This run uses the IHP SG13G2 PDK with a modified .lib file. The gates' delay, capacitance and power values were changed, so the results differ from those of the original IHP SG13G2. The other PDK files (.lef, .gds, wire RC) are unchanged.

[config.mk]
export PLATFORM = ihp-sg13g2
export DESIGN_NAME = pixel_line_serializer
export DESIGN_NICKNAME = d
export VERILOG_FILES = /design/src/rtl/ppu_pkg.sv /design/src/rtl/pixel_group_fifo.sv /design/src/rtl/pixel_line_serializer.sv
export SDC_FILE = /design/constraint.sdc
export NUM_CORES = 1
export LEC_CHECK = 0
export BUFFER_PORTS_ARGS = -buffer_cell sg13g2_buf_2
export CORE_AREA = 22 22 246 294
export CTS_CLUSTER_SIZE = 7
export DETAILED_ROUTE_END_ITERATION = 8
export DIE_AREA = 0 0 268 316
export HOLD_SLACK_MARGIN = 0.1
export LIB_FILES = /design/modified/sg13g2_stdcell_typ_1p20V_25C.lib
export MAX_ROUTING_LAYER = Metal4
export PLACE_DENSITY = 0.75
export SETUP_SLACK_MARGIN = 0.4
export SLEW_MARGIN = 20
export SYNTH_ARGS = -nofsm -noshare
export SYNTH_HDL_FRONTEND = slang
export SYNTH_SLANG_ARGS = --single-unit
[constraint.sdc]
create_clock -name clk -period 2.4 [get_ports clk]
set_input_delay 0.12 -clock clk [delete_from_list [all_inputs] [get_ports clk]]
set_output_delay 0.12 -clock clk [all_outputs]
set_load 0.02 [all_outputs]
[src/rtl/ppu_pkg.sv]
`default_nettype none
// ============================================================================
//  Module      : ppu_pkg
//  Description : Shared PPU constants and the serializer state encoding.
//                Holds the default visible raster size, the backdrop palette
//                index, and the group FIFO entry width.
//  Revision    : 1.0 - initial release
// ============================================================================
package ppu_pkg;

   localparam int PPU_H_PIXELS = 256;
   localparam int PPU_V_LINES  = 240;

   localparam logic [7:0] BACKDROP_IDX = 8'h00;

   // One group = eight 8-bit palette indices plus the sprite-0 hit qualifier
   localparam int GROUP_PIX_W = 64;
   localparam int GROUP_W     = GROUP_PIX_W + 1;

   typedef enum logic [1:0] {
      ST_IDLE   = 2'd0,
      ST_ACTIVE = 2'd1,
      ST_DONE   = 2'd2
   } ser_state_e;

endpackage : ppu_pkg
`default_nettype wire

[src/rtl/pixel_group_fifo.sv]
`default_nettype none
// ============================================================================
//  Module      : pixel_group_fifo
//  Description : Synchronous FIFO for pixel groups with synchronous flush.
//                Read data is the current head (show-ahead).
//  Ports       : clk, rst_n       - clock, async active-low reset
//                flush_i          - empty the FIFO this cycle (wins over push/pop)
//                push_i/wr_data_i - write one entry (ignored when full)
//                pop_i            - discard head (ignored when empty)
//                rd_data_o        - head entry
//                count_o, full_o, empty_o - occupancy status (registered)
//  Revision    : 1.0 - initial release
// ============================================================================
module pixel_group_fifo #(
   parameter int WIDTH = 65,
   parameter int DEPTH = 4
) (
   input  logic                     clk,
   input  logic                     rst_n,
   input  logic                     flush_i,
   input  logic                     push_i,
   input  logic [WIDTH-1:0]         wr_data_i,
   input  logic                     pop_i,
   output logic [WIDTH-1:0]         rd_data_o,
   output logic [$clog2(DEPTH):0]   count_o,
   output logic                     full_o,
   output logic                     empty_o
);

   localparam int AW = $clog2(DEPTH);
   localparam int CW = AW + 1;
   localparam logic [CW-1:0] C_DEPTH = CW'(DEPTH);

   logic [WIDTH-1:0] mem_q [DEPTH];
   logic [AW-1:0]    wr_ptr_q, wr_ptr_d;
   logic [AW-1:0]    rd_ptr_q, rd_ptr_d;
   logic [CW-1:0]    count_q,  count_d;

   logic w_push;
   logic w_pop;

   assign full_o    = (count_q == C_DEPTH);
   assign empty_o   = (count_q == '0);
   assign count_o   = count_q;
   assign rd_data_o = mem_q[rd_ptr_q];

   assign w_push = push_i && !full_o  && !flush_i;
   assign w_pop  = pop_i  && !empty_o && !flush_i;

   always_comb begin
      wr_ptr_d = wr_ptr_q;
      rd_ptr_d = rd_ptr_q;
      count_d  = count_q;
      if (flush_i) begin
         wr_ptr_d = '0;
         rd_ptr_d = '0;
         count_d  = '0;
      end else begin
         // Pointers wrap naturally because DEPTH is a power of two
         if (w_push) wr_ptr_d = wr_ptr_q + 1'b1;
         if (w_pop)  rd_ptr_d = rd_ptr_q + 1'b1;
         if (w_push && !w_pop)      count_d = count_q + 1'b1;
         else if (w_pop && !w_push) count_d = count_q - 1'b1;
      end
   end

   always_ff @(posedge clk or negedge rst_n) begin
      if (!rst_n) begin
         wr_ptr_q <= '0;
         rd_ptr_q <= '0;
         count_q  <= '0;
      end else begin
         wr_ptr_q <= wr_ptr_d;
         rd_ptr_q <= rd_ptr_d;
         count_q  <= count_d;
      end
   end

   // Storage needs no reset: occupancy is tracked by the pointers
   always_ff @(posedge clk) begin
      if (w_push) mem_q[wr_ptr_q] <= wr_data_i;
   end

endmodule : pixel_group_fifo
`default_nettype wire

[src/rtl/pixel_line_serializer.sv]
`default_nettype none
// ============================================================================
//  Module      : pixel_line_serializer
//  Description : Buffers 8-pixel groups and serializes them one pixel per
//                dot-enable into the visible raster, tracking X/Y, emitting
//                line/frame markers and sticky sprite-0-hit/underflow flags.
//  Ports       : clk, rst_n                 - clock, async active-low reset
//                frame_start                - begin (or restart) a frame
//                grp_valid/grp_ready        - group handshake
//                grp_pixels/grp_sprite0_hit - group payload (slot 7 leftmost)
//                pix_en                     - dot enable
//                pix_valid/pix_data/pix_x/pix_y/line_end/frame_end
//                                           - registered pixel output
//                sprite0_hit_flag, underflow_flag - sticky status
//  Revision    : 1.0 - initial release
// ============================================================================
module pixel_line_serializer
   import ppu_pkg::*;
#(
   parameter int FIFO_DEPTH = 4,
   parameter int H_PIXELS   = PPU_H_PIXELS,
   parameter int V_LINES    = PPU_V_LINES
) (
   input  logic        clk,
   input  logic        rst_n,
   input  logic        frame_start,
   input  logic        grp_valid,
   output logic        grp_ready,
   input  logic [63:0] grp_pixels,
   input  logic        grp_sprite0_hit,
   input  logic        pix_en,
   output logic        pix_valid,
   output logic [7:0]  pix_data,
   output logic [7:0]  pix_x,
   output logic [7:0]  pix_y,
   output logic        line_end,
   output logic        frame_end,
   output logic        sprite0_hit_flag,
   output logic        underflow_flag
);

   localparam int CW = $clog2(FIFO_DEPTH) + 1;
   localparam logic [7:0] C_LAST_X = 8'(H_PIXELS - 1);
   localparam logic [7:0] C_LAST_Y = 8'(V_LINES - 1);

   ser_state_e state_q, state_d;

   logic [GROUP_W-1:0] w_head;
   logic [CW-1:0]      w_fifo_count;
   logic               w_fifo_full;
   logic               w_fifo_empty;

   logic w_active, w_emit, w_boundary, w_push, w_pop, w_last_x, w_last_y;

   // Remaining pixels of the current span, left-aligned so [63:56] is next
   logic [63:0] shift_q, shift_d;
   logic [2:0]  slot_q,  slot_d;
   logic [7:0]  x_q, x_d;
   logic [7:0]  y_q, y_d;

   logic       pix_valid_q, pix_valid_d;
   logic [7:0] pix_data_q,  pix_data_d;
   logic [7:0] pix_x_q,     pix_x_d;
   logic [7:0] pix_y_q,     pix_y_d;
   logic       line_end_q,  line_end_d;
   logic       frame_end_q, frame_end_d;
   logic       s0_flag_q,   s0_flag_d;
   logic       uf_flag_q,   uf_flag_d;

   assign w_active   = (state_q == ST_ACTIVE);
   assign w_emit     = w_active && pix_en && !frame_start;
   assign w_boundary = (slot_q == 3'd0);
   assign w_last_x   = (x_q == C_LAST_X);
   assign w_last_y   = (y_q == C_LAST_Y);

   // Ready uses the registered full flag, so a push never meets a pop at full
   assign grp_ready = w_active && !w_fifo_full && !frame_start;
   assign w_push    = grp_valid && grp_ready;
   assign w_pop     = w_emit && w_boundary && !w_fifo_empty;

   pixel_group_fifo #(
      .WIDTH (GROUP_W),
      .DEPTH (FIFO_DEPTH)
   ) u_fifo (
      .clk       (clk),
      .rst_n     (rst_n),
      .flush_i   (frame_start),
      .push_i    (w_push),
      .wr_data_i ({grp_sprite0_hit, grp_pixels}),
      .pop_i     (w_pop),
      .rd_data_o (w_head),
      .count_o   (w_fifo_count),
      .full_o    (w_fifo_full),
      .empty_o   (w_fifo_empty)
   );

   // ---------------------------------------------------------------- FSM
   always_comb begin
      state_d = state_q;
      if (frame_start) begin
         state_d = ST_ACTIVE;
      end else if (w_emit && w_last_x && w_last_y) begin
         state_d = ST_DONE;
      end
   end

   always_ff @(posedge clk or negedge rst_n) begin
      if (!rst_n) state_q <= ST_IDLE;
      else        state_q <= state_d;
   end

   // ------------------------------------------------- shifter and raster
   always_comb begin
      shift_d     = shift_q;
      slot_d      = slot_q;
      x_d         = x_q;
      y_d         = y_q;
      pix_valid_d = 1'b0;
      pix_data_d  = pix_data_q;
      pix_x_d     = pix_x_q;
      pix_y_d     = pix_y_q;
      line_end_d  = 1'b0;
      frame_end_d = 1'b0;
      s0_flag_d   = s0_flag_q;
      uf_flag_d   = uf_flag_q;

      if (frame_start) begin
         shift_d   = '0;
         slot_d    = '0;
         x_d       = '0;
         y_d       = '0;
         s0_flag_d = 1'b0;
         uf_flag_d = 1'b0;
      end else if (w_emit) begin
         pix_valid_d = 1'b1;
         pix_x_d     = x_q;
         pix_y_d     = y_q;
         line_end_d  = w_last_x;
         frame_end_d = w_last_x && w_last_y;

         if (w_boundary) begin
            slot_d = 3'd7;
            if (w_fifo_empty) begin
               // Starved span: the whole span shows backdrop, nothing is lost
               pix_data_d = BACKDROP_IDX;
               shift_d    = {8{BACKDROP_IDX}};
               uf_flag_d  = 1'b1;
            end else begin
               pix_data_d = w_head[63:56];
               shift_d    = {w_head[55:0], 8'h00};
               if (w_head[64]) s0_flag_d = 1'b1;
            end
         end else begin
            slot_d     = slot_q - 3'd1;
            pix_data_d = shift_q[63:56];
            shift_d    = {shift_q[55:0], 8'h00};
         end

         if (w_last_x) begin
            x_d = '0;
            y_d = w_last_y ? 8'd0 : y_q + 8'd1;
         end else begin
            x_d = x_q + 8'd1;
         end
      end
   end

   always_ff @(posedge clk or negedge rst_n) begin
      if (!rst_n) begin
         shift_q     <= '0;
         slot_q      <= '0;
         x_q         <= '0;
         y_q         <= '0;
         pix_valid_q <= 1'b0;
         pix_data_q  <= '0;
         pix_x_q     <= '0;
         pix_y_q     <= '0;
         line_end_q  <= 1'b0;
         frame_end_q <= 1'b0;
         s0_flag_q   <= 1'b0;
         uf_flag_q   <= 1'b0;
      end else begin
         shift_q     <= shift_d;
         slot_q      <= slot_d;
         x_q         <= x_d;
         y_q         <= y_d;
         pix_valid_q <= pix_valid_d;
         pix_data_q  <= pix_data_d;
         pix_x_q     <= pix_x_d;
         pix_y_q     <= pix_y_d;
         line_end_q  <= line_end_d;
         frame_end_q <= frame_end_d;
         s0_flag_q   <= s0_flag_d;
         uf_flag_q   <= uf_flag_d;
      end
   end

   assign pix_valid        = pix_valid_q;
   assign pix_data         = pix_data_q;
   assign pix_x            = pix_x_q;
   assign pix_y            = pix_y_q;
   assign line_end         = line_end_q;
   assign frame_end        = frame_end_q;
   assign sprite0_hit_flag = s0_flag_q;
   assign underflow_flag   = uf_flag_q;

endmodule : pixel_line_serializer
`default_nettype wire

[ihp-sg13g2_excerpts/config.mk]
# Some lines of ihp-sg13g2/config.mk
# The design's config.mk overrides what is set with ?=.
export DONT_USE_CELLS += \
sg13g2_lgcp_1 \
sg13g2_sighold \
sg13g2_slgcp_1 \
sg13g2_dfrbp_2
export MIN_ROUTING_LAYER    ?= Metal2
export MAX_ROUTING_LAYER    ?= Metal5
[ihp-sg13g2_excerpts/tech.lef]
# Some lines of ihp-sg13g2/lef/sg13g2_tech.lef
LAYER Metal2
  TYPE ROUTING ;
  DIRECTION VERTICAL ;
  PITCH 0.48 ;
  WIDTH 0.20 ;
END Metal2
LAYER Metal3
  TYPE ROUTING ;
  DIRECTION HORIZONTAL ;
  PITCH 0.42 ;
  WIDTH 0.20 ;
END Metal3
LAYER Metal4
  TYPE ROUTING ;
  DIRECTION VERTICAL ;
  PITCH 0.48 ;
  WIDTH 0.20 ;
END Metal4
LAYER Metal5
  TYPE ROUTING ;
  DIRECTION HORIZONTAL ;
  PITCH 0.42 ;
  WIDTH 0.20 ;
END Metal5
# Some lines of ihp-sg13g2/lef/sg13g2_stdcell.lef
SITE CoreSite
  CLASS CORE ;
  SIZE 0.48 BY 3.78 ;
END CoreSite
[ihp-sg13g2_excerpts/setRC.tcl]
# Some lines of ihp-sg13g2/setRC.tcl
# kohm/um and pF/um, for estimates until the routed wires are extracted.
set_layer_rc -layer Metal2 -resistance 2.53519E-03 -capacitance 1.69121E-04
set_layer_rc -layer Metal3 -resistance 1.54329E-03 -capacitance 1.82832E-04
set_layer_rc -layer Metal4 -resistance 6.31424E-04 -capacitance 1.66454E-04
set_layer_rc -layer Metal5 -resistance 6.84051E-04 -capacitance 8.57431E-05
set_wire_rc -signal -resistance 2.07259E-03 -capacitance 1.73072E-04
set_wire_rc -clock -resistance 2.48603E-03 -capacitance 1.44812E-04
[ihp-sg13g2_excerpts/modified/cells.lib]
/* Modified .lib (not the original IHP SG13G2 values) */
/* An excerpt, not the whole library; the values are the modified ones that the flow read. Cells:
   for some kinds of gate, the type with the most total area after synthesis (run 1). Some cells of
   the worst setup path after synthesis (run 1) are included. Some of that path's arcs have their
   delay table, with only the index points near the path's slews and loads. Of an arc's conditions,
   only those that set its delay on the path are kept. The other tables are samples, cut to their
   first index points. Everything else is left out. */
/* /design/modified/sg13g2_stdcell_typ_1p20V_25C.lib (modified) */
library (sg13g2_stdcell_typ_1p20V_25C) {
  delay_model : table_lookup;
  capacitive_load_unit (1,pf);
  leakage_power_unit : "1pW";
  time_unit : "1ns";
  voltage_unit : "1V";
  input_threshold_pct_fall : 50;
  input_threshold_pct_rise : 50;
  nom_voltage : 1.2;
  output_threshold_pct_fall : 50;
  output_threshold_pct_rise : 50;
  slew_lower_threshold_pct_fall : 20;
  slew_lower_threshold_pct_rise : 20;
  slew_upper_threshold_pct_fall : 80;
  slew_upper_threshold_pct_rise : 80;
  power_lut_template (POWER_7x7ds1) {
    variable_1 : input_transition_time;
    variable_2 : total_output_net_capacitance;
  }
  lu_table_template (TIMING_DELAY_7x7ds1) {
    variable_1 : input_net_transition;
    variable_2 : total_output_net_capacitance;
  }
  power_lut_template (passive_POWER_7x1ds1) {
    variable_1 : input_transition_time;
  }
  cell (sg13g2_a22oi_1) {
    area : 10.8486;
    cell_leakage_power : 91.6509;
    pin (Y) {
      direction : "output";
      function : "!((A1*A2)+(B1*B2))";
      timing () {
        related_pin : "B1";
        timing_sense : negative_unate;
        timing_type : combinational;
        when : "(A1 * !A2)";
        cell_rise (TIMING_DELAY_7x7ds1) {
          index_1 ("0.0186, 0.0966, 0.174");
          index_2 ("0.001, 0.0234");
          values ( \
            "0.0501707, 0.166571", \
            "0.0770824, 0.1982", \
            "0.0954386, 0.228478" \
          );
        }
      }
      internal_power () {
        related_pin : "B2";
        rise_power (POWER_7x7ds1) {
          index_1 ("0.0186, 0.0966");
          index_2 ("0.001, 0.0234");
          values ( \
            "0.00304233, 0.00332961", \
            "0.002731, 0.00306377" \
          );
        }
      }
    }
    pin (A1) {
      direction : "input";
      capacitance : 0.00273118;
    }
    pin (A2) {
      direction : "input";
      capacitance : 0.00272421;
    }
    pin (B1) {
      direction : "input";
      capacitance : 0.00267333;
    }
    pin (B2) {
      direction : "input";
      capacitance : 0.00265354;
    }
  }
  cell (sg13g2_and2_1) {
    area : 9.072;
    cell_leakage_power : 64.6767;
    pin (X) {
      direction : "output";
      function : "(A*B)";
      timing () {
        related_pin : "A";
        timing_sense : positive_unate;
        timing_type : combinational;
        cell_rise (TIMING_DELAY_7x7ds1) {
          index_1 ("0.0186, 0.0966, 0.174");
          index_2 ("0.001, 0.0234");
          values ( \
            "0.0543639, 0.110767", \
            "0.0807595, 0.137961", \
            "0.098081, 0.15596" \
          );
        }
      }
    }
    pin (A) {
      direction : "input";
      capacitance : 0.00251713;
    }
    pin (B) {
      direction : "input";
      capacitance : 0.00251076;
    }
  }
  cell (sg13g2_buf_1) {
    area : 7.2576;
    cell_leakage_power : 48.5395;
    pin (X) {
      direction : "output";
      function : "A";
      timing () {
        related_pin : "A";
        timing_sense : positive_unate;
        timing_type : combinational;
        cell_rise (TIMING_DELAY_7x7ds1) {
          index_1 ("0.0186, 0.0966");
          index_2 ("0.001, 0.0234, 0.039, 0.0648, 0.108");
          values ( \
            "0.0278325, 0.0645764, 0.088979, 0.129259, 0.196543", \
            "0.0464656, 0.0835677, 0.10801, 0.148226, 0.215613" \
          );
        }
      }
    }
    pin (A) {
      direction : "input";
      capacitance : 0.00165227;
    }
  }
  cell (sg13g2_buf_2) {
    area : 9.072;
    pin (X) {
      direction : "output";
      function : "A";
      timing () {
        related_pin : "A";
        timing_sense : positive_unate;
        timing_type : combinational;
        cell_rise (TIMING_DELAY_7x7ds1) {
          index_1 ("0.0186, 0.0966, 0.174");
          index_2 ("0.001, 0.0468, 0.078, 0.1296");
          values ( \
            "0.0313982, 0.0706731, 0.0951815, 0.135474", \
            "0.0523647, 0.0922449, 0.116726, 0.156991", \
            "0.0659305, 0.10664, 0.131159, 0.171474" \
          );
        }
      }
    }
    pin (A) {
      direction : "input";
      capacitance : 0.00191206;
    }
  }
  cell (sg13g2_dfrbpq_1) {
    area : 48.9888;
    cell_leakage_power : 306.31;
    pin (Q) {
      direction : "output";
      function : "IQ";
      timing () {
        related_pin : "CLK";
        timing_sense : non_unate;
        timing_type : rising_edge;
        cell_rise (TIMING_DELAY_7x7ds1) {
          index_1 ("0.0186, 0.0966, 0.174");
          index_2 ("0.001, 0.0234");
          values ( \
            "0.146933, 0.208263", \
            "0.18225, 0.24412", \
            "0.206379, 0.268135" \
          );
        }
      }
    }
    pin (CLK) {
      direction : "input";
      capacitance : 0.00218805;
      internal_power () {
        rise_power (passive_POWER_7x1ds1) {
          index_1 ("0.0186, 0.0966, 0.174");
          values ( \
            "0.0182272, 0.0175898, 0.0176334" \
          );
        }
      }
    }
    pin (D) {
      direction : "input";
      capacitance : 0.0011215;
    }
    pin (RESET_B) {
      direction : "input";
      capacitance : 0.00401846;
    }
    ff (IQ,IQN) {
      clear : "RESET_B'";
      clocked_on : "CLK";
      next_state : "D";
    }
  }
  cell (sg13g2_inv_1) {
    area : 5.4432;
    cell_leakage_power : 37.1719;
    pin (Y) {
      direction : "output";
      function : "!(A)";
      timing () {
        related_pin : "A";
        timing_sense : negative_unate;
        timing_type : combinational;
        cell_rise (TIMING_DELAY_7x7ds1) {
          index_1 ("0.0186, 0.0966, 0.174");
          index_2 ("0.001, 0.0234, 0.039");
          values ( \
            "0.0172743, 0.0713134, 0.107635", \
            "0.0334601, 0.106998, 0.144767", \
            "0.0415458, 0.135265, 0.177439" \
          );
        }
      }
    }
    pin (A) {
      direction : "input";
      capacitance : 0.00220794;
    }
  }
  cell (sg13g2_mux2_1) {
    area : 18.144;
    cell_leakage_power : 209.388;
    pin (X) {
      direction : "output";
      function : "(!S*A0)+(S*A1)";
      internal_power () {
        related_pin : "S";
        rise_power (POWER_7x7ds1) {
          index_1 ("0.0186, 0.0966");
          index_2 ("0.001, 0.0234");
          values ( \
            "0.00889523, 0.00926822", \
            "0.00880572, 0.0091598" \
          );
        }
      }
    }
    pin (A0) {
      direction : "input";
      capacitance : 0.00255811;
    }
    pin (A1) {
      direction : "input";
      capacitance : 0.00265384;
    }
    pin (S) {
      direction : "input";
      capacitance : 0.00464629;
    }
  }
  cell (sg13g2_mux4_1) {
    area : 38.1024;
    pin (X) {
      direction : "output";
      function : "(A0*(!S0*!S1))+(A1*(S0*!S1))+(A2*(!S0*S1))+(A3*(S0*S1))";
      timing () {
        related_pin : "S0";
        timing_sense : negative_unate;
        timing_type : combinational;
        when : "(A2 * !A3 * S1)";
        cell_fall (TIMING_DELAY_7x7ds1) {
          index_1 ("0.0966, 0.174, 0.3294");
          index_2 ("0.001, 0.0234, 0.039");
          values ( \
            "0.182854, 0.24588, 0.277341", \
            "0.202554, 0.265512, 0.296631", \
            "0.231541, 0.29435, 0.325343" \
          );
        }
      }
    }
    pin (A0) {
      direction : "input";
      capacitance : 0.00255981;
    }
    pin (A1) {
      direction : "input";
      capacitance : 0.00253896;
    }
    pin (A2) {
      direction : "input";
      capacitance : 0.00255857;
    }
    pin (A3) {
      direction : "input";
      capacitance : 0.00261539;
    }
    pin (S0) {
      direction : "input";
      capacitance : 0.00758888;
    }
    pin (S1) {
      direction : "input";
      capacitance : 0.00461661;
    }
  }
  cell (sg13g2_nand2_1) {
    area : 7.2576;
    cell_leakage_power : 47.9349;
    pin (Y) {
      direction : "output";
      function : "!(A*B)";
      timing () {
        related_pin : "B";
        timing_sense : negative_unate;
        timing_type : combinational;
        cell_fall (TIMING_DELAY_7x7ds1) {
          index_1 ("0.0186, 0.0966");
          index_2 ("0.001, 0.0234");
          values ( \
            "0.0210365, 0.076905", \
            "0.0358166, 0.099036" \
          );
        }
      }
    }
    pin (A) {
      direction : "input";
      capacitance : 0.00268391;
    }
    pin (B) {
      direction : "input";
      capacitance : 0.00276965;
    }
  }
  cell (sg13g2_nor2_1) {
    area : 7.2576;
    cell_leakage_power : 41.4618;
    pin (Y) {
      direction : "output";
      function : "!(A+B)";
      timing () {
        related_pin : "A";
        timing_sense : negative_unate;
        timing_type : combinational;
        cell_rise (TIMING_DELAY_7x7ds1) {
          index_1 ("0.0186, 0.0966");
          index_2 ("0.001, 0.0234");
          values ( \
            "0.0352362, 0.14525", \
            "0.0551129, 0.171394" \
          );
        }
      }
    }
    pin (A) {
      direction : "input";
      capacitance : 0.00212848;
    }
    pin (B) {
      direction : "input";
      capacitance : 0.00204334;
    }
  }
  cell (sg13g2_o21ai_1) {
    area : 9.072;
    cell_leakage_power : 77.2504;
    pin (Y) {
      direction : "output";
      function : "!((A1+A2)*B1)";
      timing () {
        related_pin : "A1";
        timing_sense : negative_unate;
        timing_type : combinational;
        cell_rise (TIMING_DELAY_7x7ds1) {
          index_1 ("0.0186, 0.0966, 0.174");
          index_2 ("0.001, 0.0234, 0.039");
          values ( \
            "0.0427786, 0.143121, 0.21183", \
            "0.0610229, 0.16386, 0.23275", \
            "0.0728858, 0.18161, 0.250751" \
          );
        }
      }
    }
    pin (A1) {
      direction : "input";
      capacitance : 0.00242752;
    }
    pin (A2) {
      direction : "input";
      capacitance : 0.00240523;
    }
    pin (B1) {
      direction : "input";
      capacitance : 0.00231093;
    }
  }
  cell (sg13g2_or2_1) {
    area : 9.072;
    cell_leakage_power : 104.554;
    pin (X) {
      direction : "output";
      function : "(A+B)";
      timing () {
        related_pin : "A";
        timing_sense : positive_unate;
        timing_type : combinational;
        cell_rise (TIMING_DELAY_7x7ds1) {
          index_1 ("0.0186, 0.0966");
          index_2 ("0.001, 0.0234");
          values ( \
            "0.0377657, 0.0819685", \
            "0.0626654, 0.107219" \
          );
        }
      }
    }
    pin (A) {
      direction : "input";
      capacitance : 0.0025675;
    }
    pin (B) {
      direction : "input";
      capacitance : 0.002389;
    }
  }
  cell (sg13g2_tiehi) {
    area : 7.2576;
    cell_leakage_power : 38.3236;
    pin (L_HI) {
      direction : "output";
      function : "1";
    }
  }
  cell (sg13g2_xor2_1) {
    area : 14.5152;
    cell_leakage_power : 112.738;
    pin (X) {
      direction : "output";
      function : "(A^B)";
      timing () {
        related_pin : "A";
        timing_sense : non_unate;
        timing_type : combinational;
        cell_rise (TIMING_DELAY_7x7ds1) {
          index_1 ("0.0186, 0.0966, 0.174");
          index_2 ("0.001, 0.0234, 0.039");
          values ( \
            "0.0593135, 0.192574, 0.283843", \
            "0.088213, 0.226005, 0.317571", \
            "0.105899, 0.254146, 0.346479" \
          );
        }
      }
    }
    pin (A) {
      direction : "input";
      capacitance : 0.00540055;
    }
    pin (B) {
      direction : "input";
      capacitance : 0.00482747;
    }
  }
}
(results with the modified .lib)
# Use of the excerpt's cells after synthesis (run 1)

Cells by type:

| cell                          | count | area (µm²) |
|---|---|---|
| dfrbpq_1                      | 373   | 18272.8 |
| mux2_1                        | 276   | 5007.7 |
| mux4_1                        | 65    | 2476.7 |
| a22oi_1                       | 64    | 694.3 |
| nand2_1                       | 91    | 660.4 |
| buf_1                         | 61    | 442.7 |
| nor2_1                        | 37    | 268.5 |
| o21ai_1                       | 23    | 208.7 |
| xor2_1                        | 11    | 159.7 |
| buf_2                         | 15    | 136.1 |
| inv_1                         | 17    | 92.5 |
| and2_1                        | 4     | 36.3 |
| or2_1                         | 3     | 27.2 |
| tiehi                         | 1     | 7.3 |
| types not in the excerpt (20) | 97    | 1213.8 |
| all cells                     | 1138  | 29704.8 |

# Slew, load and delay along the worst setup path after synthesis (run 1)

OpenSTA, ideal clock, no wires.

Kind: register to register
Launch clock arrival: 0.0000 ns

Arc by arc:

| cell     | arc    | edge in and out | input transition (ns) | fanout | load capacitance (pF) | cell delay (ns) |
|---|---|---|---|---|---|---|
| dfrbpq_1 | CLK->Q | rise->rise      | 0.0000                | 1      | 0.0017                | 0.1404 |
| buf_1    | A->X   | rise->rise      | 0.0186                | 3      | 0.0053                | 0.0349 |
| buf_2    | A->X   | rise->rise      | 0.0178                | 10     | 0.0610                | 0.0816 |
| buf_1    | A->X   | rise->rise      | 0.0743                | 10     | 0.0904                | 0.1828 |
| mux4_1   | S0->X  | rise->fall      | 0.2096                | 1      | 0.0026                | 0.2136 |
| a22oi_1  | B1->Y  | fall->rise      | 0.0311                | 1      | 0.0029                | 0.0643 |
| nand2_1  | B->Y   | rise->fall      | 0.0583                | 1      | 0.0011                | 0.0289 |

Data arrival time: 0.7464 ns
Required time: 2.2912 ns
Slack: 1.5449 ns

(results with the modified .lib)
==> results_dict.tcl, run 1 <==
set metrics [dict create \
    avgSynthCellArea_um2 26.1 \
    p_per_area_nw_per_um2 689 \
    synth-seq-cells 373 \
    vias_per_cell 6.02 \
    grt_pass1_wl_mm 76.8 \
    power_frac_seq_pct 67.1 \
    start_kind "register" \
    switching_power_mw 2.33 \
    via_count 9636 \
    hold_class "input port to asynchronous set/reset pin" \
    yosys-top-cells-area "dfrbpq_1 (62%), mux2_1 (17%), mux4_1 (8.3%)" \
    r2r-start "state_q[1]" \
    die_w_um 268 \
    seq_area_frac_synth_pct 61.5 \
    synth_cells 1138 \
    mostFrequentLayoutCells "dfrbpq_1 (373), mux2_1 (276), tiehi (260)" \
    combPwrFrac_pct 5.2 \
    yosysWarnings 1 \
    cts_root_buf "buf_8" \
    routabilityCongestion 0.626 \
    dr.pass1.iters 6 \
    power_leakage_nw 1170 \
    cts_buffers 63 \
    overflow 0 \
    criticalPathCategory "register to register" \
    wire_per_inst_um 30.5 \
    die_y_um 316 \
    route.detailed.drc 0 \
    antenna_found_initial 0 \
    hold_violations 0 \
    place_hpwl_mm 36.6 \
    drt_iter0_drc 376 \
    synth_top_cell_by_area "dfrbpq_1" \
    num-nets-final 1670 \
    worst_r2r_endpoint "u_fifo.mem_q[0][44]" \
    arrival_ns 1.36 \
    clk_path_buf_depth 3 \
    cts_tree "done" \
    peakVddDrop_mv 5.95 \
    cp.required_ns 2.44 \
    ant_nets 0 \
    grt_max_degree 9 \
    netlist_area_um2 29700 \
    clkTransAtPathRegs_ns 0.01 \
    cp_max_fo 8 \
    taps 0 \
    io_buffers 99 \
    synth_top_area_share_pct 61.5 \
    fin_skew_ns 0.00554 \
    core-area_um2 60000 \
    layout-drive-gt1-share_pct 10.9 \
    reg2reg_depth 7 \
    cts_sinks 373 \
    swShare_pct 9.51 \
    setup_tns_ns 0 \
    finalCriticalPeriod_ns 1.32 \
    max_cap_viol_count 0 \
    place_area_um2 32400 \
    rsz0062_at_grt "false" \
    areaGrowthSynthToFinish_pct 19.5 \
    drv_fanout 0 \
    start_util_pct 49.5 \
    min_period_over_period_pct 54.8 \
    setup_violations 0 \
    rows 71 \
    maxSlewViolCount 0 \
    final_common_cell "dfrbpq_1" \
    die_area_um2 84700 \
    tightest_slew_ns 0.344 \
    r2r_slack_ns 1.08 \
    routed_wl_mm 48.8 \
    clockPowerShare_pct 27.7 \
    ys_types 34 \
    fmax_mhz 760 \
    grt_pass1_vias 10800 \
    total_power_mw 24.5 \
    h-tree-depth 3 \
    track_usage_pct 10.6 \
    pin_count 100 \
    cp-end-kind "register" \
    synthFlopType "dfrbpq_1" \
    power.internal_mw 22.1 \
    status "finished, final reports clean" \
    finalInstanceArea_um2 35500 \
    num_antenna_cells 0 \
    clk_latency_ns 0.16 \
    slew_headroom_pct 86.3 \
]
metrics by stage:
step                hold slack, ns  cells  setup slack (ns)  utilization (%)
CTS                          0.100   1593              1.06             58.9
floorplan                    0.211   1397              1.54                -
detailed placement           0.224   1513              1.06             53.9
global route                 0.100   1601             0.955             59.2
finish                       0.118   1601              1.08             59.2
global placement             0.222   1513              1.09             53.9
layer usage:
| metal | vias to the layer above | wire length (um) | track usage (%) |
|---|---|---|---|
| Metal1 | 5150 | - | - |
| Metal4 | 0 | 516 | 0 |
| Metal5 | - | 0 | - |
| Metal3 | 95 | 21300 | 11.8 |
| Metal2 | 4391 | 27000 | 19.6 |
registers in the layout, summed over array words and instances, names as in the netlist:
signal,count
pix_x,8
x_q,8
u_fifo.wr_ptr_q,2
frame_end,1
u_fifo.mem_q,260
sprite0_hit_flag,1
u_fifo.rd_ptr_q,2
underflow_flag,1
y_q,8
line_end,1
pix_y,8
pix_valid,1
u_fifo.count_o,3
pix_data,8
shift_q,56
state_q,2
slot_q,3
Yosys cell counts (15+ instances only):
library cell / n
a21oi_1: 18
a22oi_1: 64
buf_1: 61
buf_2: 15
buf_4: 16
dfrbpq_1: 373
inv_1: 17
mux2_1: 276
mux4_1: 65
nand2_1: 91
nor2_1: 37
o21ai_1: 23
critical path, cell delays in order, from the launching register on:
cell	delay, ns
dfrbpq_1	0.18
nor2_2	0.05
nand3_1	0.11
a21o_1	0.16
nor3_2	0.28
buf_1	0.15
buf_1	0.13
mux2_1	0.14
logic make-up after synthesis:
kind of cell,after synthesis,synth area share (%)
buf+inv,117,3.62
other cells,1,0.0244
simple gates,177,4.90
mux,341,25.2
compound gates,110,3.81
flops,373,61.5
xor+xnor,19,0.928
power by group through the flow:
| stage | clock network [mW] | registers, mW | logic, mW |
|---|---|---|---|
| floorplan | 0 | 16.3 | 0.927 |
| global placement | 0 | 16.5 | 1.21 |
| detailed placement | 0 | 16.5 | 1.24 |
| CTS | 6.81 | 16.4 | 1.27 |
| global route | 7.03 | 16.5 | 1.40 |
| finish | 6.77 | 16.4 | 1.27 |
area by class of cell:
cell class	count	area, um2
clock buffer	66	2800
fill	2841	24500
inverter	18	99.8
multi-input combinational	647	10400
sequential	373	18300
tie	260	1890
timing repair buffer	237	2100
how the worst max path moves through the flow:
stage               cells after the start                from                  end  slack (ns)
global placement                        7          state_q[1]  u_fifo.mem_q[0][36]        1.09
global route                            7          state_q[1]  u_fifo.mem_q[0][46]        0.96
detailed placement                      7          state_q[1]  u_fifo.mem_q[0][45]        1.06
floorplan                               6  u_fifo.rd_ptr_q[1]          shift_q[23]        1.54
finish                                  7          state_q[1]  u_fifo.mem_q[0][44]        1.08
CTS                                     7          state_q[1]  u_fifo.mem_q[0][44]        1.06
what timing repair did:
action                                 in CTS  in global routing
gates resized for setup                     0                  0
endpoints found under the hold margin      23                 10
hold buffers                               14                  8
setup buffers                               0                  0
Power figures use the tool's default switching activity.
==> run 2: changes to the inputs <==
Settings changed: PLACE_DENSITY 0.75 to 0.78.
Clock period 2.4 ns to 1.1 ns, I/O delays scaled along.
(results with the modified .lib)
==> run 2 against run 1 <==
  * Maximum frequency is 35% higher
  * Non-clock buffer count is 237 higher
  * Sequential power is 120% higher
  * Sequential cell count stayed put
  * Core utilization is 10 points higher
  * Die area stayed put
  * Critical path depth is 4 higher
==> results_dict.tcl, run 2 (synthesis gave the netlist of run 1 again) <==
set metrics [dict create \
    status "finished, final reports clean" \
    grt_pass1_vias 11600 \
    fillers 2235 \
    pin_count 100 \
    dr.pass1.iters 5 \
    whs_path_depth 3 \
    num-nets-final 1907 \
    power.internal_mw 49.3 \
    min_period_over_period_pct 88.7 \
    grt_pass1_wl_mm 85.4 \
    max_cap_viol_count 0 \
    layout_setup_ws_ns 0.124 \
    multi_input_area_um2 10500 \
    clkTransAtPathRegs_ns 0.01 \
    maxSlewViolCount 0 \
    rows 71 \
    slew_headroom_pct 94.2 \
    track_usage_pct 11.9 \
    core-area_um2 60000 \
    swShare_pct 10.4 \
    cts_sinks 373 \
    p_per_area_nw_per_um2 1320 \
    vias_per_cell 6.36 \
    overflow 0 \
    io_buffers 99 \
    routed_wl_mm 63.8 \
    metal3_length_mm 24.5 \
    taps 0 \
    rsz0062_at_grt "true" \
    fin_skew_ns 0.00714 \
    cp-end-kind "register" \
    clk_latency_ns 0.16 \
    regArea_um2 18300 \
    hold_violations 0 \
    combPwrFrac_pct 7.4 \
    place_hpwl_mm 37.9 \
    mostFrequentLayoutCells "dfrbpq_1 (358), mux2_1 (276), tiehi (260)" \
    areaGrowthSynthToFinish_pct 40.3 \
    start_kind "register" \
    cp_max_fo 6 \
    placedCellCount 1551 \
    total_power_mw 55.0 \
    clockPowerShare_pct 27.3 \
    tightest_slew_ns 0.147 \
    criticalPathCategory "register to register" \
    h-tree-depth 3 \
    layout-drive-gt1-share_pct 21.9 \
    ant_nets 0 \
    wire_per_inst_um 34.6 \
    via_count 11700 \
    cts_tree "done" \
    largest-register "u_fifo.mem_q" \
    layout.cells.non_filler 1843 \
    largest_reg_flops 260 \
    peakVddDrop_mv 11.7 \
    clk_path_buf_depth 3 \
    finalCriticalPeriod_ns 0.976 \
    setup_violations 0 \
    drv_fanout 0 \
    route.detailed.drc 0 \
    cts_buffers 63 \
    fmax_mhz 1020 \
    utilization_pct 69.4 \
    reg2reg_depth 11 \
    grt_max_degree 9 \
    power_leakage_nw 1000 \
    cp.required_ns 1.14 \
    power_frac_seq_pct 65.3 \
    cts_root_buf "buf_8" \
    final_common_cell "dfrbpq_1" \
    hold_class "input port to register" \
    routabilityCongestion 0.634 \
    arrival_ns 1.02 \
    route.metal4.wl_mm 3.23 \
    die_area_um2 84700 \
    die_w_um 268 \
    dpl_worst_slack_ns 0.101 \
    start_util_pct 49.5 \
    num_antenna_cells 0 \
    die_y_um 316 \
    largestRegisters "u_fifo.mem_q: 260 flops, shift_q: 56 flops" \
    switching_power_mw 5.71 \
    drt_iter0_drc 775 \
    antenna_found_initial 0 \
    setup_tns_ns 0 \
    drt-metal2-wl_mm 36.1 \
]
==> run 2: changes by cell type in the layout (fill, tap and decap cells not counted), moves of 8 or more <==
| cell | change |
|---|---|
| dfrbpq_1 | -15 |
| dfrbpq_2 | +15 |
| buf_16 | +72 |
| buf_8 | +57 |
| dlygate4sd3_1 | +44 |
| buf_1 | +8 |
| buf_2 | +47 |
| buf_4 | +13 |
==> run 2: power by group through the flow <==
stage | sequential [mW] | combinational (mW) | clock [mW]
final | 35.9 | 4.08 | 15.0
after floorplan | 35.7 | 2.10 | 0
after detailed placement | 36.0 | 2.76 | 0
after CTS | 35.9 | 3.44 | 15.0
after global placement | 35.9 | 2.70 | 0
after global routing | 36.1 | 4.33 | 15.5
==> run 2: layout make-up <==
cell class                 instances  area share [%]
tie                              260            4.53
inverter                          18           0.248
clock buffer                      71            6.80
sequential                       373            43.9
timing repair buffer             474            19.4
multi-input combinational        647            25.1
==> run 2: routing by layer <==
metal   up-vias  global-route usage [%]  share of wire, %
Metal5        -                       -                 0
Metal2     5619                    22.7                57
Metal3      460                    12.7                38
Metal4        0                       0               5.1
Metal1     5651                       -                 -
==> run 2: worst paths after layout <==
kind	start	to	slack, ns
setup / recovery	state_q[1]	u_fifo.mem_q[2][1]	0.12
hold / removal	frame_start	y_q[7]	0.14
setup reg to reg	state_q[1]	u_fifo.mem_q[2][1]	0.12
hold reg to reg	shift_q[40]	shift_q[40]	0.24
max in group asynchronous	rst_n	shift_q[54]	0.47
min in group asynchronous	rst_n	line_end	0.27
==> run 2: what timing repair did <==
action | 4_1_cts | 5_1_grt
pin swaps | 47 | 79
setup endpoints to repair | 366 | 372
hold endpoints to repair | 281 | 0
setup buffers | 80 | 74
hold buffers | 67 | 0
resized for setup | 318 | 153
==> run 2: critical path: stages, from the launching register on <==
cell and delay, ns:
dfrbpq_2 0.17, nor2_2 0.06, nand3_1 0.07, buf_2 0.05
a21oi_2 0.08, buf_1 0.06, nand3_1 0.08, buf_2 0.07
buf_16 0.05, buf_16 0.04, buf_8 0.04, mux2_1 0.11
==> run 2: stage by stage <==
stage                     instance area (um2)  hold WS (ns)
after global routing                    41700         0.122
after global placement                  32700         0.174
after CTS                               39500         0.146
after detailed placement                32700         0.175
final                                   41700         0.140
after floorplan                         32400         0.146
==> run 3: changes to the inputs <==
Settings changed: REMOVE_ABC_BUFFERS from default to 1, SETUP_SLACK_MARGIN 0.4 to default.
(results with the modified .lib)
==> run 3 against run 2 <==
  * Largest cell class unchanged
  * Clock-buffer cell count down 5
  * Register-to-register slack got worse by 0.03 ns
  * Wire length down 23%
==> results_dict.tcl, run 3 (synthesis gave the netlist of run 1 again) <==
set metrics [dict create \
    status "finished, final reports clean" \
    p_per_area_nw_per_um2 1470 \
    start_kind "register" \
    fillers 2778 \
    cts_buffers 63 \
    tightest_slew_ns 0.320 \
    layout.cells.non_filler 1677 \
    cp-end-kind "register" \
    die_y_um 316 \
    min_period_over_period_pct 91.3 \
    antenna_found_initial 0 \
    rows 71 \
    pin_count 100 \
    final_common_cell "dfrbpq_1" \
    start_util_pct 49.5 \
    place_hpwl_mm 37.0 \
    post-cts-setup-buffer-count 0 \
    cts_tree "done" \
    hp-start "pix_en" \
    routabilityCongestion 0.634 \
    route.detailed.drc 0 \
    layout-drive-gt1-share_pct 11.7 \
    hold_class "input port to register" \
    criticalPathCategory "register to register" \
    mostFrequentLayoutCells "dfrbpq_1 (373), mux2_1 (276), tiehi (260)" \
    drv_fanout 0 \
    num-nets-final 1746 \
    r2r-start "state_q[1]" \
    cp.required_ns 1.15 \
    place_area_um2 32600 \
    ctsResizeCount 0 \
    finalInstanceArea_um2 36500 \
    rsz0062_at_grt "false" \
    areaGrowthSynthToFinish_pct 22.9 \
    arrival_ns 1.05 \
    wire_per_inst_um 29.4 \
    grt_max_degree 9 \
    largest_reg_flops 260 \
    largestRegisters "u_fifo.mem_q: 260 flops, shift_q: 56 flops" \
    vias_per_cell 5.95 \
    grt_pass1_vias 11200 \
    num_antenna_cells 0 \
    cp_max_fo 8 \
    ant_nets 0 \
    clk_latency_ns 0.16 \
    maxSlewViolCount 0 \
    max_cap_viol_count 0 \
    hold_violations 0 \
    track_usage_pct 10.7 \
    drt_iter0_drc 378 \
    overflow 0 \
    fin_skew_ns 0.00647 \
    dr.pass1.iters 4 \
    fmax_mhz 996 \
    grt_pass1_wl_mm 77.8 \
    power_leakage_nw 1130 \
    cts_root_buf "buf_8" \
    peakVddDrop_mv 14.2 \
    cts_sinks 373 \
    finalCriticalPeriod_ns 1.00 \
    clkTransAtPathRegs_ns 0.01 \
    setup_violations 0 \
    die_w_um 268 \
    via_count 9981 \
    largest-register "u_fifo.mem_q" \
    startpoint "state_q[1]" \
    placedCellCount 1544 \
    die_area_um2 84700 \
    routed_wl_mm 49.2 \
    core-area_um2 60000 \
    io_buffers 99 \
    taps 0 \
    clk_path_buf_depth 3 \
    h-tree-depth 3 \
    slew_headroom_pct 87.2 \
]
[run 3: cell types whose count changed in the layout (fill, tap and decap cells not counted), moves of 5 or more]
| cell | previous run | this run |
|---|---|---|
| a21oi_1 | 13 | 18 |
| nor2_2 | 9 | 2 |
| buf_2 | 147 | 123 |
| nor2_1 | 30 | 37 |
| nand2_2 | 5 | 0 |
| buf_4 | 13 | 0 |
| a21oi_2 | 6 | 1 |
| buf_16 | 129 | 57 |
| dfrbpq_2 | 15 | 0 |
| buf_8 | 66 | 9 |
| dfrbpq_1 | 358 | 373 |
| nand2_1 | 86 | 91 |
[run 3: worst max-delay path: stages (launching register included)]
cell      delay (ns)
dfrbpq_1        0.18
nor2_2          0.06
nand3_1         0.08
buf_1           0.07
a21oi_2         0.10
nand3_1         0.07
buf_1           0.10
buf_1           0.12
mux2_1          0.12
[run 3: worst paths after layout]
kind	endpoint	slack, ns	cells past startpoint
hold reg to reg	shift_q[27]	0.23	2
min in group asynchronous	shift_q[48]	0.26	2
hold / removal	line_end	0.14	4
setup reg to reg	u_fifo.mem_q[2][15]	0.1	8
max in group asynchronous	shift_q[19]	0.48	5
setup / recovery	u_fifo.mem_q[2][15]	0.1	8
[run 3: metal layers]
metal   vias to the layer above  global-route usage (%)  routed length, um
Metal2                     4562                    19.5              26800
Metal3                      112                    12.2              21800
Metal1                     5307                       -                  -
Metal5                        -                       -                  0
Metal4                        0                       0                620
[run 3: per-stage QoR]
| stage | util (%) | TNS (ns) | hold WS (ns) | power, mW | setup slack (ns) |
|---|---|---|---|---|---|
| after CTS | 60.8 | 0 | 0.116 | 53.7 | 0.0883 |
| after global placement | 54.3 | 0 | 0.189 | 38.6 | 0.125 |
| final | 60.8 | 0 | 0.138 | 53.5 | 0.0957 |
| after global routing | 60.8 | 0 | 0.130 | 54.6 | 0.000540 |
| after floorplan | - | -280.87 | 0.102 | 37.7 | -1.06 |
| after detailed placement | 54.3 | 0 | 0.187 | 38.7 | 0.113 |
[run 3: timing repair]
| action | in CTS | in global routing |
|---|---|---|
| endpoints found under the setup margin | 0 | 0 |
| hold buffers | 67 | 0 |
| endpoints found under the hold margin | 271 | 0 |
[run 3: layout make-up]
type	count	area (um2)	share of cell area [%]
inverter	18	99.8	0.273
clock buffer	66	2800	7.66
sequential	373	18300	50.0
tie	260	1890	5.17
multi-input combinational	647	10400	28.4
timing repair buffer	313	3100	8.50
[run 3: where the power goes]
part | internal (mW) | total, mW | switching [mW]
combinational | 1.89 | 2.98 | 1.08
clock | 11.5 | 14.8 | 3.30
sequential | 35.1 | 35.8 | 0.696
total | 48.5 | 53.5 | 5.08
